$ cat src/rtl/shift_pkg.sv
// Shared definitions for the sequential shifter.
//   WORD_W / AMT_W : operand and shift-distance widths
//   shift_op_e     : 2-bit operation encoding seen on the shift_op port
//   state_e        : sequencer FSM states
//   step_carry()   : bit that leaves the word on a single 1-bit step
package shift_pkg;

    localparam int unsigned WORD_W = 32;
    localparam int unsigned AMT_W  = 5;

    typedef enum logic [1:0] {
        SH_NONE = 2'b00,
        SH_LSL  = 2'b01,
        SH_LSR  = 2'b10,
        SH_ASR  = 2'b11
    } shift_op_e;

    typedef enum logic [1:0] {
        StIdle  = 2'b00,
        StShift = 2'b01,
        StDone  = 2'b10
    } state_e;

    // Left shifts lose the MSB, right shifts (logical or arithmetic) lose the LSB.
    function automatic logic step_carry(input logic [WORD_W-1:0] word, input shift_op_e op);
        logic c;
        if (op == SH_LSL) begin
            c = word[WORD_W-1];
        end else begin
            c = word[0];
        end
        return c;
    endfunction

endpackage

$ cat src/rtl/shift_seq_step.sv
// Combinational single-bit shifter.
//   shift_in  : word to be stepped
//   shift_op  : SH_NONE passes through, SH_LSL/SH_LSR fill with 0, SH_ASR keeps the sign
//   shift_out : word after one 1-bit step
module shift_seq_step
    import shift_pkg::*;
(
    input  logic [WORD_W-1:0] shift_in,
    input  logic [1:0]        shift_op,
    output logic [WORD_W-1:0] shift_out
);

    always_comb begin
        shift_out = shift_in;
        unique case (shift_op_e'(shift_op))
            SH_LSL:  shift_out = {shift_in[WORD_W-2:0], 1'b0};
            SH_LSR:  shift_out = {1'b0, shift_in[WORD_W-1:1]};
            SH_ASR:  shift_out = {shift_in[WORD_W-1], shift_in[WORD_W-1:1]};
            default: shift_out = shift_in;
        endcase
    end

endmodule

$ cat src/rtl/shift_seq.sv
// Multi-cycle shifter: one accepted request is shifted one bit per cycle.
//   clk, rst_n : clock and synchronous active-low reset
//   start      : request, taken only while ready is high
//   shift_in   : operand, shift_op : operation, shift_amt : distance 0..31
//   carry_in   : carry reported when no bits are shifted
//   ready      : idle and able to accept
//   done       : one-cycle pulse, shift_out/carry_out valid
//   shift_out  : result register, carry_out : last bit shifted out
// Results live in a separate output register that is only written on the way
// into DONE, so a running operation never disturbs the previous result.
module shift_seq
    import shift_pkg::*;
(
    input  logic              clk,
    input  logic              rst_n,
    input  logic              start,
    input  logic [WORD_W-1:0] shift_in,
    input  logic [1:0]        shift_op,
    input  logic [AMT_W-1:0]  shift_amt,
    input  logic              carry_in,
    output logic              ready,
    output logic              done,
    output logic [WORD_W-1:0] shift_out,
    output logic              carry_out
);

    localparam logic [AMT_W-1:0] CntOne = AMT_W'(1);

    state_e            state_q, state_d;
    logic [WORD_W-1:0] work_q, work_d;
    shift_op_e         op_q, op_d;
    logic [AMT_W-1:0]  cnt_q, cnt_d;
    logic              carry_q, carry_d;
    logic [WORD_W-1:0] out_q, out_d;
    logic              cout_q, cout_d;

    logic [WORD_W-1:0] step_word;
    logic              step_c;

    shift_seq_step u_step (
        .shift_in  (work_q),
        .shift_op  (op_q),
        .shift_out (step_word)
    );

    // Carry comes from the word before the step is applied.
    assign step_c = step_carry(work_q, op_q);

    always_comb begin
        state_d = state_q;
        work_d  = work_q;
        op_d    = op_q;
        cnt_d   = cnt_q;
        carry_d = carry_q;
        out_d   = out_q;
        cout_d  = cout_q;

        unique case (state_q)
            StIdle: begin
                if (start) begin
                    work_d  = shift_in;
                    op_d    = shift_op_e'(shift_op);
                    cnt_d   = shift_amt;
                    carry_d = carry_in;
                    if ((shift_amt == '0) || (shift_op_e'(shift_op) == SH_NONE)) begin
                        // Pass-through: result is ready immediately.
                        state_d = StDone;
                        out_d   = shift_in;
                        cout_d  = carry_in;
                    end else begin
                        state_d = StShift;
                    end
                end
            end
            StShift: begin
                work_d  = step_word;
                carry_d = step_c;
                cnt_d   = cnt_q - CntOne;
                if (cnt_q == CntOne) begin
                    // Last step: publish straight from the stepper output.
                    state_d = StDone;
                    out_d   = step_word;
                    cout_d  = step_c;
                end
            end
            StDone: begin
                state_d = StIdle;
            end
            default: begin
                state_d = StIdle;
            end
        endcase
    end

    always_ff @(posedge clk) begin
        if (!rst_n) begin
            state_q <= StIdle;
            work_q  <= '0;
            op_q    <= SH_NONE;
            cnt_q   <= '0;
            carry_q <= 1'b0;
            out_q   <= '0;
            cout_q  <= 1'b0;
        end else begin
            state_q <= state_d;
            work_q  <= work_d;
            op_q    <= op_d;
            cnt_q   <= cnt_d;
            carry_q <= carry_d;
            out_q   <= out_d;
            cout_q  <= cout_d;
        end
    end

    assign ready     = (state_q == StIdle);
    assign done      = (state_q == StDone);
    assign shift_out = out_q;
    assign carry_out = cout_q;

endmodule

$ cat config.mk
export PLATFORM = asap7
export DESIGN_NAME = shift_seq
export DESIGN_NICKNAME = d
export VERILOG_FILES = /design/src/rtl/shift_pkg.sv /design/src/rtl/shift_seq_step.sv /design/src/rtl/shift_seq.sv
export SDC_FILE = /design/constraint.sdc
export NUM_CORES = 1
export LEC_CHECK = 0
export BUFFER_PORTS_ARGS = -buffer_cell BUFx2_ASAP7_75t_R
export CAP_MARGIN = 20
export CORE_MARGIN = 2
export CORE_UTILIZATION = 25
export CORNER = WC
export DETAILED_ROUTE_END_ITERATION = 7
export GPL_TIMING_DRIVEN = 0
export SLEW_MARGIN = 40
export SYNTH_ARGS = -nofsm -noshare
export SYNTH_HDL_FRONTEND = slang
export SYNTH_SLANG_ARGS = --single-unit
$ cat constraint.sdc
# times in ps, capacitances in fF
create_clock -name clk -period 440 [get_ports clk]
set_input_delay 0 -clock clk [delete_from_list [all_inputs] [get_ports clk]]
set_output_delay 0 -clock clk [all_outputs]
set_load 0.5 [all_outputs]
# ---- Word level (Yosys, flattened, before mapping)
# Index checks and enable logic that the tools add are counted.
dict set report totals {
  mem_bits_rw 0
  regBits 74
  mem_bits_ro 0
  in_bits 43
  latch_bits 0
  memories 0
}
dict set report classes {
  eq_ne 9
  magnitude_cmp 0
  muxes 18
  bitwise 0
  reduce_logical 9
  multipliers 0
  addsub 1
  n_shift 0
  div_mod_pow 0
}
# cell count
set ops {}
lappend ops {{2-to-1 mux 32 bit} 4}
lappend ops {{one-hot mux 32 bit (2 select lines)} 2}
lappend ops {{one-hot mux 32 bit (3 select lines)} 1}
lappend ops {{one-hot mux 5 bit (2 select lines)} 1}
lappend ops {{== test 2 bit (second input constant)} 3}
lappend ops {{2-to-1 mux 2 bit} 3}
lappend ops {{AND reduction 2 bit} 3}
lappend ops {{== test 5 x 1 -> 1 bit (second input constant)} 1}
lappend ops {{logical NOT 5 bit} 1}
lappend ops {{2-to-1 mux 5 bit} 1}
lappend ops {{subtractor 5 x 1 -> 5 bit (second input constant)} 1}
lappend ops {{== test 2 x 1 -> 1 bit (second input constant)} 2}
lappend ops {{logical NOT 2 bit} 2}
lappend ops {{2-to-1 mux 1 bit} 4}
lappend ops {{!= test 2 bit (second input constant)} 2}
lappend ops {{one-hot mux 2 bit (2 select lines)} 1}
lappend ops {{AND reduction 4 bit} 1}
lappend ops {{!= test 2 x 1 -> 1 bit (second input constant)} 1}
lappend ops {{one-hot mux 1 bit (2 select lines)} 1}
lappend ops {{nonzero test 2 bit} 1}
lappend ops {{logical OR 1 bit} 1}

# ---- Depth between registers and ports, before layout
# Gate-level depths: netlist (run 1).
dict set report depth {
  ltp_word 5
  ltp_mapped 7
  mapped_depth_nobuf 5
}

# ---- By module
# A second synthesis (run 1) with hierarchy kept.
dict set report unflattened {
  cells_unflattened 638
  hier_area_um2 71.588
}
# mod area_per_inst_um2 instances seq_area_each_um2 cells_per_inst
set by_module_without_submodules {}
lappend by_module_without_submodules {shift_seq 59.297 1 21.578 500}
lappend by_module_without_submodules {shift_seq_step 12.291 1 0.000 138}

# ---- Least setup slack after synthesis (run 1)
# Ideal clock, no wire load.
dict set report synth_path {
  path_kind {reg2reg}
  from {register state_q[0]}
  to {register state_q[1]}
  setup_ps 29.8
  path_slack_ps 26.9
  synth_period_minus_slack_ps 413.1
  path_buffers 3
  arrival_ps 383.4
  required_time_ps 410.2
  stages_incl_launch_ff 7
  cell_sequence {DFFHQNx1 -> INVx1 -> OA21x2 -> BUFx2 -> BUFx3 -> BUFx2 -> AND3x1}
}
dict set report synth_via {
  elab_chain_cells 3
  elab_cells_between_ends 6
  classes_between {3 x eq/ne; 1 x mux; 2 x reduce/logical}
}
# element line_no
set synth_rtl {}
lappend synth_rtl {{start, declared} shift_seq.sv:29} ;# state_e state_q, state_d;
lappend synth_rtl {{start signal, assigned} shift_seq.sv:97} ;# state_q <= StIdle;
lappend synth_rtl {{start signal, assigned} shift_seq.sv:105} ;# state_q <= state_d;
lappend synth_rtl {{== test 2 x 1 -> 1 bit / logical NOT 2 bit (equally long branches)} shift_seq.sv:58} ;# unique case (state_q)
lappend synth_rtl {{!= test 2 bit (no source line)} -}
lappend synth_rtl {{AND reduction 2 bit (no source line)} -}
# Parallel ways exist; a longest one is shown, timed or not.
# A chain may end at the register's enable or synchronous reset.

# ---- Final worst setup path (run 1)
dict set report layout_path {
  from {register cnt_q[3]}
  to {register cout_q, in the netlist carry_out}
}
dict set report layout_via {
  elab_chain_cells 3
}
# element line_no
set layout_rtl {}
lappend layout_rtl {{start, declared} shift_seq.sv:32} ;# logic [AMT_W-1:0] cnt_q, cnt_d;
lappend layout_rtl {{start signal, assigned} shift_seq.sv:108} ;# cnt_q <= cnt_d;
lappend layout_rtl {{== test 5 x 1 -> 1 bit} shift_seq.sv:79} ;# if (cnt_q == CntOne) begin
lappend layout_rtl {{!= test 2 bit (no source line)} -}
lappend layout_rtl {{AND reduction 4 bit (no source line)} -}
lappend layout_rtl {{end signal, assigned} shift_seq.sv:111} ;# cout_q <= cout_d;
lappend layout_rtl {{end, declared} shift_seq.sv:35} ;# logic cout_q, cout_d;
# No other way between the ends.

==> results of run 1 <==
-- cell usage in the layout (no fill, tap or decap) --
| cell type | n |
|---|---|
| OR3x1 | 11 |
| NAND2x1 | 15 |
| BUFx4f | 1 |
| INVx6 | 3 |
| AO21x1 | 48 |
| XNOR2x2 | 1 |
| OAI21x1 | 2 |
| AO32x1 | 10 |
| OA21x2 | 61 |
| NOR3x1 | 1 |
| OAI22x1 | 23 |
| AND4x1 | 1 |
| BUFx2 | 153 |
| AOI21x1 | 1 |
| OR3x2 | 1 |
| AO31x2 | 2 |
| AOI211x1 | 1 |
| BUFx24 | 1 |
| OR5x1 | 1 |
| DFFHQNx1 | 74 |
| INVx3 | 1 |
| OA211x2 | 69 |
| BUFx3 | 5 |
| BUFx6f | 2 |
| INVx2 | 1 |
| CKINVDCx5p33 | 2 |
| INVx1 | 70 |
| NOR2x1 | 18 |
| AND3x1 | 8 |
| OR2x2 | 10 |
| BUFx5 | 4 |
| AND2x2 | 54 |
| BUFx4 | 9 |
-- routing by layer --
| metal | up-vias | wire length [um] | track usage (%) |
|---|---|---|---|
| M2 | 2769 | 788 | 12.7 |
| M4 | 65 | 149 | 2.01 |
| M1 | 2091 | - | - |
| M7 | - | 0 | 0 |
| M3 | 289 | 735 | 9.14 |
| M6 | 0 | 0 | 0 |
| M5 | 4 | 94 | 1.92 |
-- critical path, delay by kind of cell, from the launching register on --
kind | cells | cell delay [ps]
and+or+nand+nor | 3 | 188
DFF | 1 | 98
buffers and inverters | 1 | 28
AOI/OAI and AO/OA | 2 | 114
-- per-stage QoR --
step	utilization (%)	instances	total power, mW	hold WS, ps
3_5_place_dp	29.3	734	0.352	65.0
5_1_grt	31.2	780	0.489	0.0644
6_report	31.2	780	0.472	3.09
4_1_cts	31.1	777	0.473	0.841
2_1_floorplan	-	541	0.320	35.6
3_3_place_gp	29.3	734	0.352	64.4
-- worst paths after layout --
path,startpoint,to,cells after the start
worst min-delay path,shift_in[2],shift_out[2],5
worst max register to register,cnt_q[3],carry_out,6
worst min register to register,shift_out[31],shift_out[31],3
worst max-delay path,cnt_q[3],carry_out,6
-- final cells by class --
type	instances	share of cell area (%)
inverter	71	4.01
timing repair buffer	107	10.1
buffer	58	5.98
clock inverter	6	1.37
tap	116	4.35
clock buffer	10	1.74
sequential	74	27.8
multi-input combinational	338	44.7
-- repair_timing --
item	4_1_cts	5_1_grt
hold endpoints to repair	15	0
endpoints found under the setup margin	49	59
hold buffers	23	0
pin swaps	1	0
resized for setup	2	2
setup buffers	4	3
-- power by group --
group / internal, mW / switching, mW / total, mW
Clock: 0.0544 / 0.0667 / 0.121
Sequential: 0.181 / 0.0131 / 0.194
Combinational: 0.0828 / 0.0735 / 0.157
Total: 0.318 / 0.153 / 0.472
-- registers in the layout, indices dropped and copies added, names as in the netlist --
name	flops
work_q	32
op_q	2
state_q	2
cnt_q	5
shift_out	32
carry_out	1
-- cell families (layout without fill, tap and decap cells) --
family / Yosys count / after routing / share of synthesized area, %
DFF: 74 / 74 / 33.7
and+or+nand+nor: 120 / 120 / 16.6
AOI/OAI and AO/OA: 217 / 217 / 37.4
buffers and inverters: 129 / 252 / 12.0
xor gates and xnor gates: 1 / 1 / 0.250
==> results_dict.tcl, run 1 <==
set metrics [dict create \
    outcome "completed" \
    yosysTopAreaCell "DFFHQNx1" \
    grt_max_degree 16 \
    p_leak_nw 1020 \
    start_kind "flop" \
    path_cells "AND4x1 > AOI211x1 > OR3x2 > OR3x1 > OA211x2 > BUFx6f" \
    final_area_um2 77.7 \
    reg2reg_slack_ps 16 \
    ir_worst_vdd_v 0.00206 \
    yosysUniqueCellTypes 27 \
    clock_skew_ps 7.55 \
    synth_seq_cells 74 \
    hold_path.class "primary input to flop" \
    ys_seq_area_share_pct 33.7 \
    synth.top_cell.area_share_pct 33.7 \
    seq_area_um2 21.6 \
    core_area_um2 249 \
    finalWirelength_um 1770 \
    p_per_area_mw_per_mm2 6070 \
    crit_required_ps 541 \
    nNetsFinal 702 \
    cp-end-kind "flop" \
    die_w_um 20.0 \
    worst_pin_slew_ps 96.2 \
    crit_fanout 5 \
    setup_viol 0 \
    period_needed_ps 424 \
    timing.fmax_ghz 2.36 \
    async_flop_share_pct 0 \
    ys_top_cells_by_count "DFFHQNx1, INVx1, OA211x2" \
    worst_slack_ps 16.1 \
    drtIter0Drc 124 \
    ant_nets 0 \
    clock-sinks 74 \
    syn_to_final_growth_pct 21.3 \
    ios 78 \
    vias_per_cell 6.69 \
    vias 5218 \
    finalSetupTns_ps 0 \
    dpl-instance-area_um2 73.1 \
    port_buffers 77 \
    synth_area_um2 64.1 \
    htreeDepth 3 \
    dieHeight_um 20.0 \
    dieArea_um2 400 \
    grtUsageTotal_pct 5.24 \
    post_drt_wl_per_cell_um 2.27 \
    post_synth.cell_area_avg_um2 0.118 \
    slowest_delay_ps 98 \
    drc 0 \
    rsz0062_at_grt "no" \
    fin_crit_sh_pct 96.3 \
    num_rows 58 \
    multiInputGateArea_um2 34.8 \
    crit_arrival_ps 524 \
    yosys-top-cells-area "DFFHQNx1, OA211x2, OA21x2, AND2x2, AO21x1" \
    crit_type "flop to flop" \
    ys_warn_count 1 \
    hpwlAfterDp_um 1340 \
    slew_headroom_pct 69.9 \
    cts_inserted_buffers 9 \
    place.gp.congestion 0.563 \
    hold_violations 0 \
    first_global_vias 4779 \
    post-place-ws_ps -23.4 \
    ys.flop_type "DFFHQNx1" \
    maxCapViolations 0 \
    cts-root-buf "BUFx4" \
    initial_core_util_pct 25.7 \
    cts.path.max_buffers 2 \
    diodes 0 \
    overflow 0 \
    clock_latency_ps 98 \
    drive_above_1_share_pct 57.2 \
    first_pass_iters 4 \
    fillers 1253 \
    synth_nets 584 \
    synth.most_common_cell "DFFHQNx1" \
    report.final.slew_viol_count 0 \
    syn-instance-count 541 \
    cp_slowest_cell "DFFHQNx1" \
    clkSlewWorstSetupHoldPaths_ps 40 \
    grt_pass1_wl_um 2660 \
    cts_tree "done" \
]
No activity file was read; power rests on OpenSTA's default activity.
==> inputs of run 2 (changes only) <==
--- a/config.mk
+++ b/config.mk
@@ -7,11 +7,14 @@
 export LEC_CHECK = 0
 export BUFFER_PORTS_ARGS = -buffer_cell BUFx2_ASAP7_75t_R
 export CAP_MARGIN = 20
+export CELL_PAD_IN_SITES_DETAIL_PLACEMENT = 1
+export CELL_PAD_IN_SITES_GLOBAL_PLACEMENT = 2
 export CORE_MARGIN = 2
 export CORE_UTILIZATION = 25
 export CORNER = WC
 export DETAILED_ROUTE_END_ITERATION = 7
 export GPL_TIMING_DRIVEN = 0
+export PLACE_DENSITY_LB_ADDON = 0.1
 export SLEW_MARGIN = 40
 export SYNTH_ARGS = -nofsm -noshare
 export SYNTH_HDL_FRONTEND = slang
==> results_dict.tcl, run 2 (synthesized netlist as in run 1, its figures left out) <==
set metrics [dict create \
    p_leak_nw 1040 \
    cts_tree "done" \
    fin_total_pwr_mw 0.500 \
    drc 0 \
    cts_inserted_buffers 9 \
    reg2reg_slack_ps 14 \
    crit_required_ps 516 \
    utilization_pct 31.3 \
    final_area_um2 78.0 \
    seq_area_um2 21.6 \
    num_rows 58 \
    regToRegStartpoint "cnt_q[3]" \
    p_per_area_mw_per_mm2 6410 \
    die_w_um 20.0 \
    fin_crit_sh_pct 96.7 \
    cts-root-buf "BUFx4" \
    layout_commonest_cell "BUFx2" \
    clock-sinks 74 \
    slew_headroom_pct 68.8 \
    cts.path.max_buffers 2 \
    outcome "completed" \
    post_drt_wl_per_cell_um 2.64 \
    first_pass_iters 4 \
    period_needed_ps 426 \
    diodes 0 \
    drive_above_1_share_pct 57.4 \
    dieArea_um2 400 \
    dieHeight_um 20.0 \
    nNetsFinal 703 \
    grtUsageTotal_pct 6.12 \
    place.gp.congestion 0.565 \
    core_area_um2 249 \
    layout_common_cells "BUFx2, DFFHQNx1, INVx1, OA211x2, OA21x2" \
    r2r_end "shift_out[28]" \
    cp-end-kind "flop" \
    wl_m2_um 925 \
    hold_violations 0 \
    ff2ff_path_depth 6 \
    multiInputGateArea_um2 34.9 \
    drtIter0Drc 110 \
    htreeDepth 3 \
    report.final.slew_viol_count 0 \
    wl_m4_um 136 \
    dpl-instance-area_um2 73.1 \
    initial_core_util_pct 25.7 \
    clkSlewWorstSetupHoldPaths_ps 41 \
    fillers 1477 \
    port_buffers 77 \
    holdCritStartpoint "shift_in[14]" \
    vias_per_cell 6.77 \
    timing.fmax_ghz 2.35 \
    crit_arrival_ps 502 \
    syn_to_final_growth_pct 21.8 \
    grt_max_degree 14 \
    maxUsedRoutingLayer "M5" \
    hold_depth 5 \
    worst_pin_slew_ps 99.7 \
    vias 5284 \
    ant_nets 0 \
    whs_endpoint "shift_out[14]" \
    overflow 0 \
    ios 78 \
    start_kind "flop" \
    dr_wl_m3_um 945 \
    crit_fanout 10 \
    clock_latency_ps 96 \
    ir_worst_vdd_v 0.00136 \
    first_global_vias 5127 \
    finalWirelength_um 2060 \
    maxCapViolations 0 \
    hold_path.class "primary input to flop" \
    grt_pass1_wl_um 3060 \
    crit_type "flop to flop" \
    hpwlAfterDp_um 1480 \
    setup_viol 0 \
    clock_skew_ps 6.37 \
]
## run 2: final cells by class
class | instances | area share [%]
Tap cell | 116 | 4.34
Inverter | 71 | 4.00
Buffer | 58 | 6.00
Clock inverter | 2 | 0.280
Multi-Input combinational cell | 338 | 44.7
Sequential cell | 74 | 27.7
Timing Repair Buffer | 108 | 10.1
Clock buffer | 14 | 2.86
## run 2: power by group
| group | internal, mW | switching, mW | total (mW) | leakage (nW) |
|---|---|---|---|---|
| Combinational | 0.0835 | 0.0772 | 0.161 | 791 |
| Clock | 0.0808 | 0.0641 | 0.145 | 46.6 |
| Sequential | 0.181 | 0.0130 | 0.194 | 201 |
## run 2: worst max-delay path by stage
stage                    start       endpoint  slack [ps]
finish                cnt_q[3]  shift_out[28]          14
detailed placement  state_q[0]     state_q[1]         -45
CTS                    op_q[0]     work_q[19]           5
global route          cnt_q[3]  shift_out[28]          -1
global placement    state_q[0]     state_q[1]         -44
floorplan           state_q[0]     state_q[1]          27
## run 2: per-stage QoR
step,setup WS [ps],setup TNS (ps),hold WS [ps],std cells
final,14.4,0,5.27,781
after CTS,5.43,0,3.03,779
after floorplan,26.9,0,35.6,541
after global placement,-44.3,-1389,66.2,734
after detailed placement,-45.3,-1417,66.5,734
after global routing,-1.29,-1.29,0.366,781
## run 2: worst max-delay path, cell delays in order (launching register included)
cell	delay (ps)
DFFHQNx1	93
AND4x1	61
AOI211x1	56
OR3x2	80
BUFx4f	52
NOR2x1	26
OA21x2	35
## run 2: metal layers
layer | track usage [%] | vias to the layer above
M1 | - | 2092
M2 | 14.6 | 2933
M3 | 11.6 | 211
M4 | 2.11 | 48
M5 | 1.53 | 0
M6 | 0 | 0
M7 | 0 | -
## run 2: what timing repair did
action / CTS / global route
pin swaps: 1 / 0
setup buffers: 6 / 2
gates resized for setup: 5 / 2
gates cloned: 0 / 0
endpoints found under the setup margin: 61 / 25
hold endpoints to repair: 15 / 0
hold buffers: 23 / 0
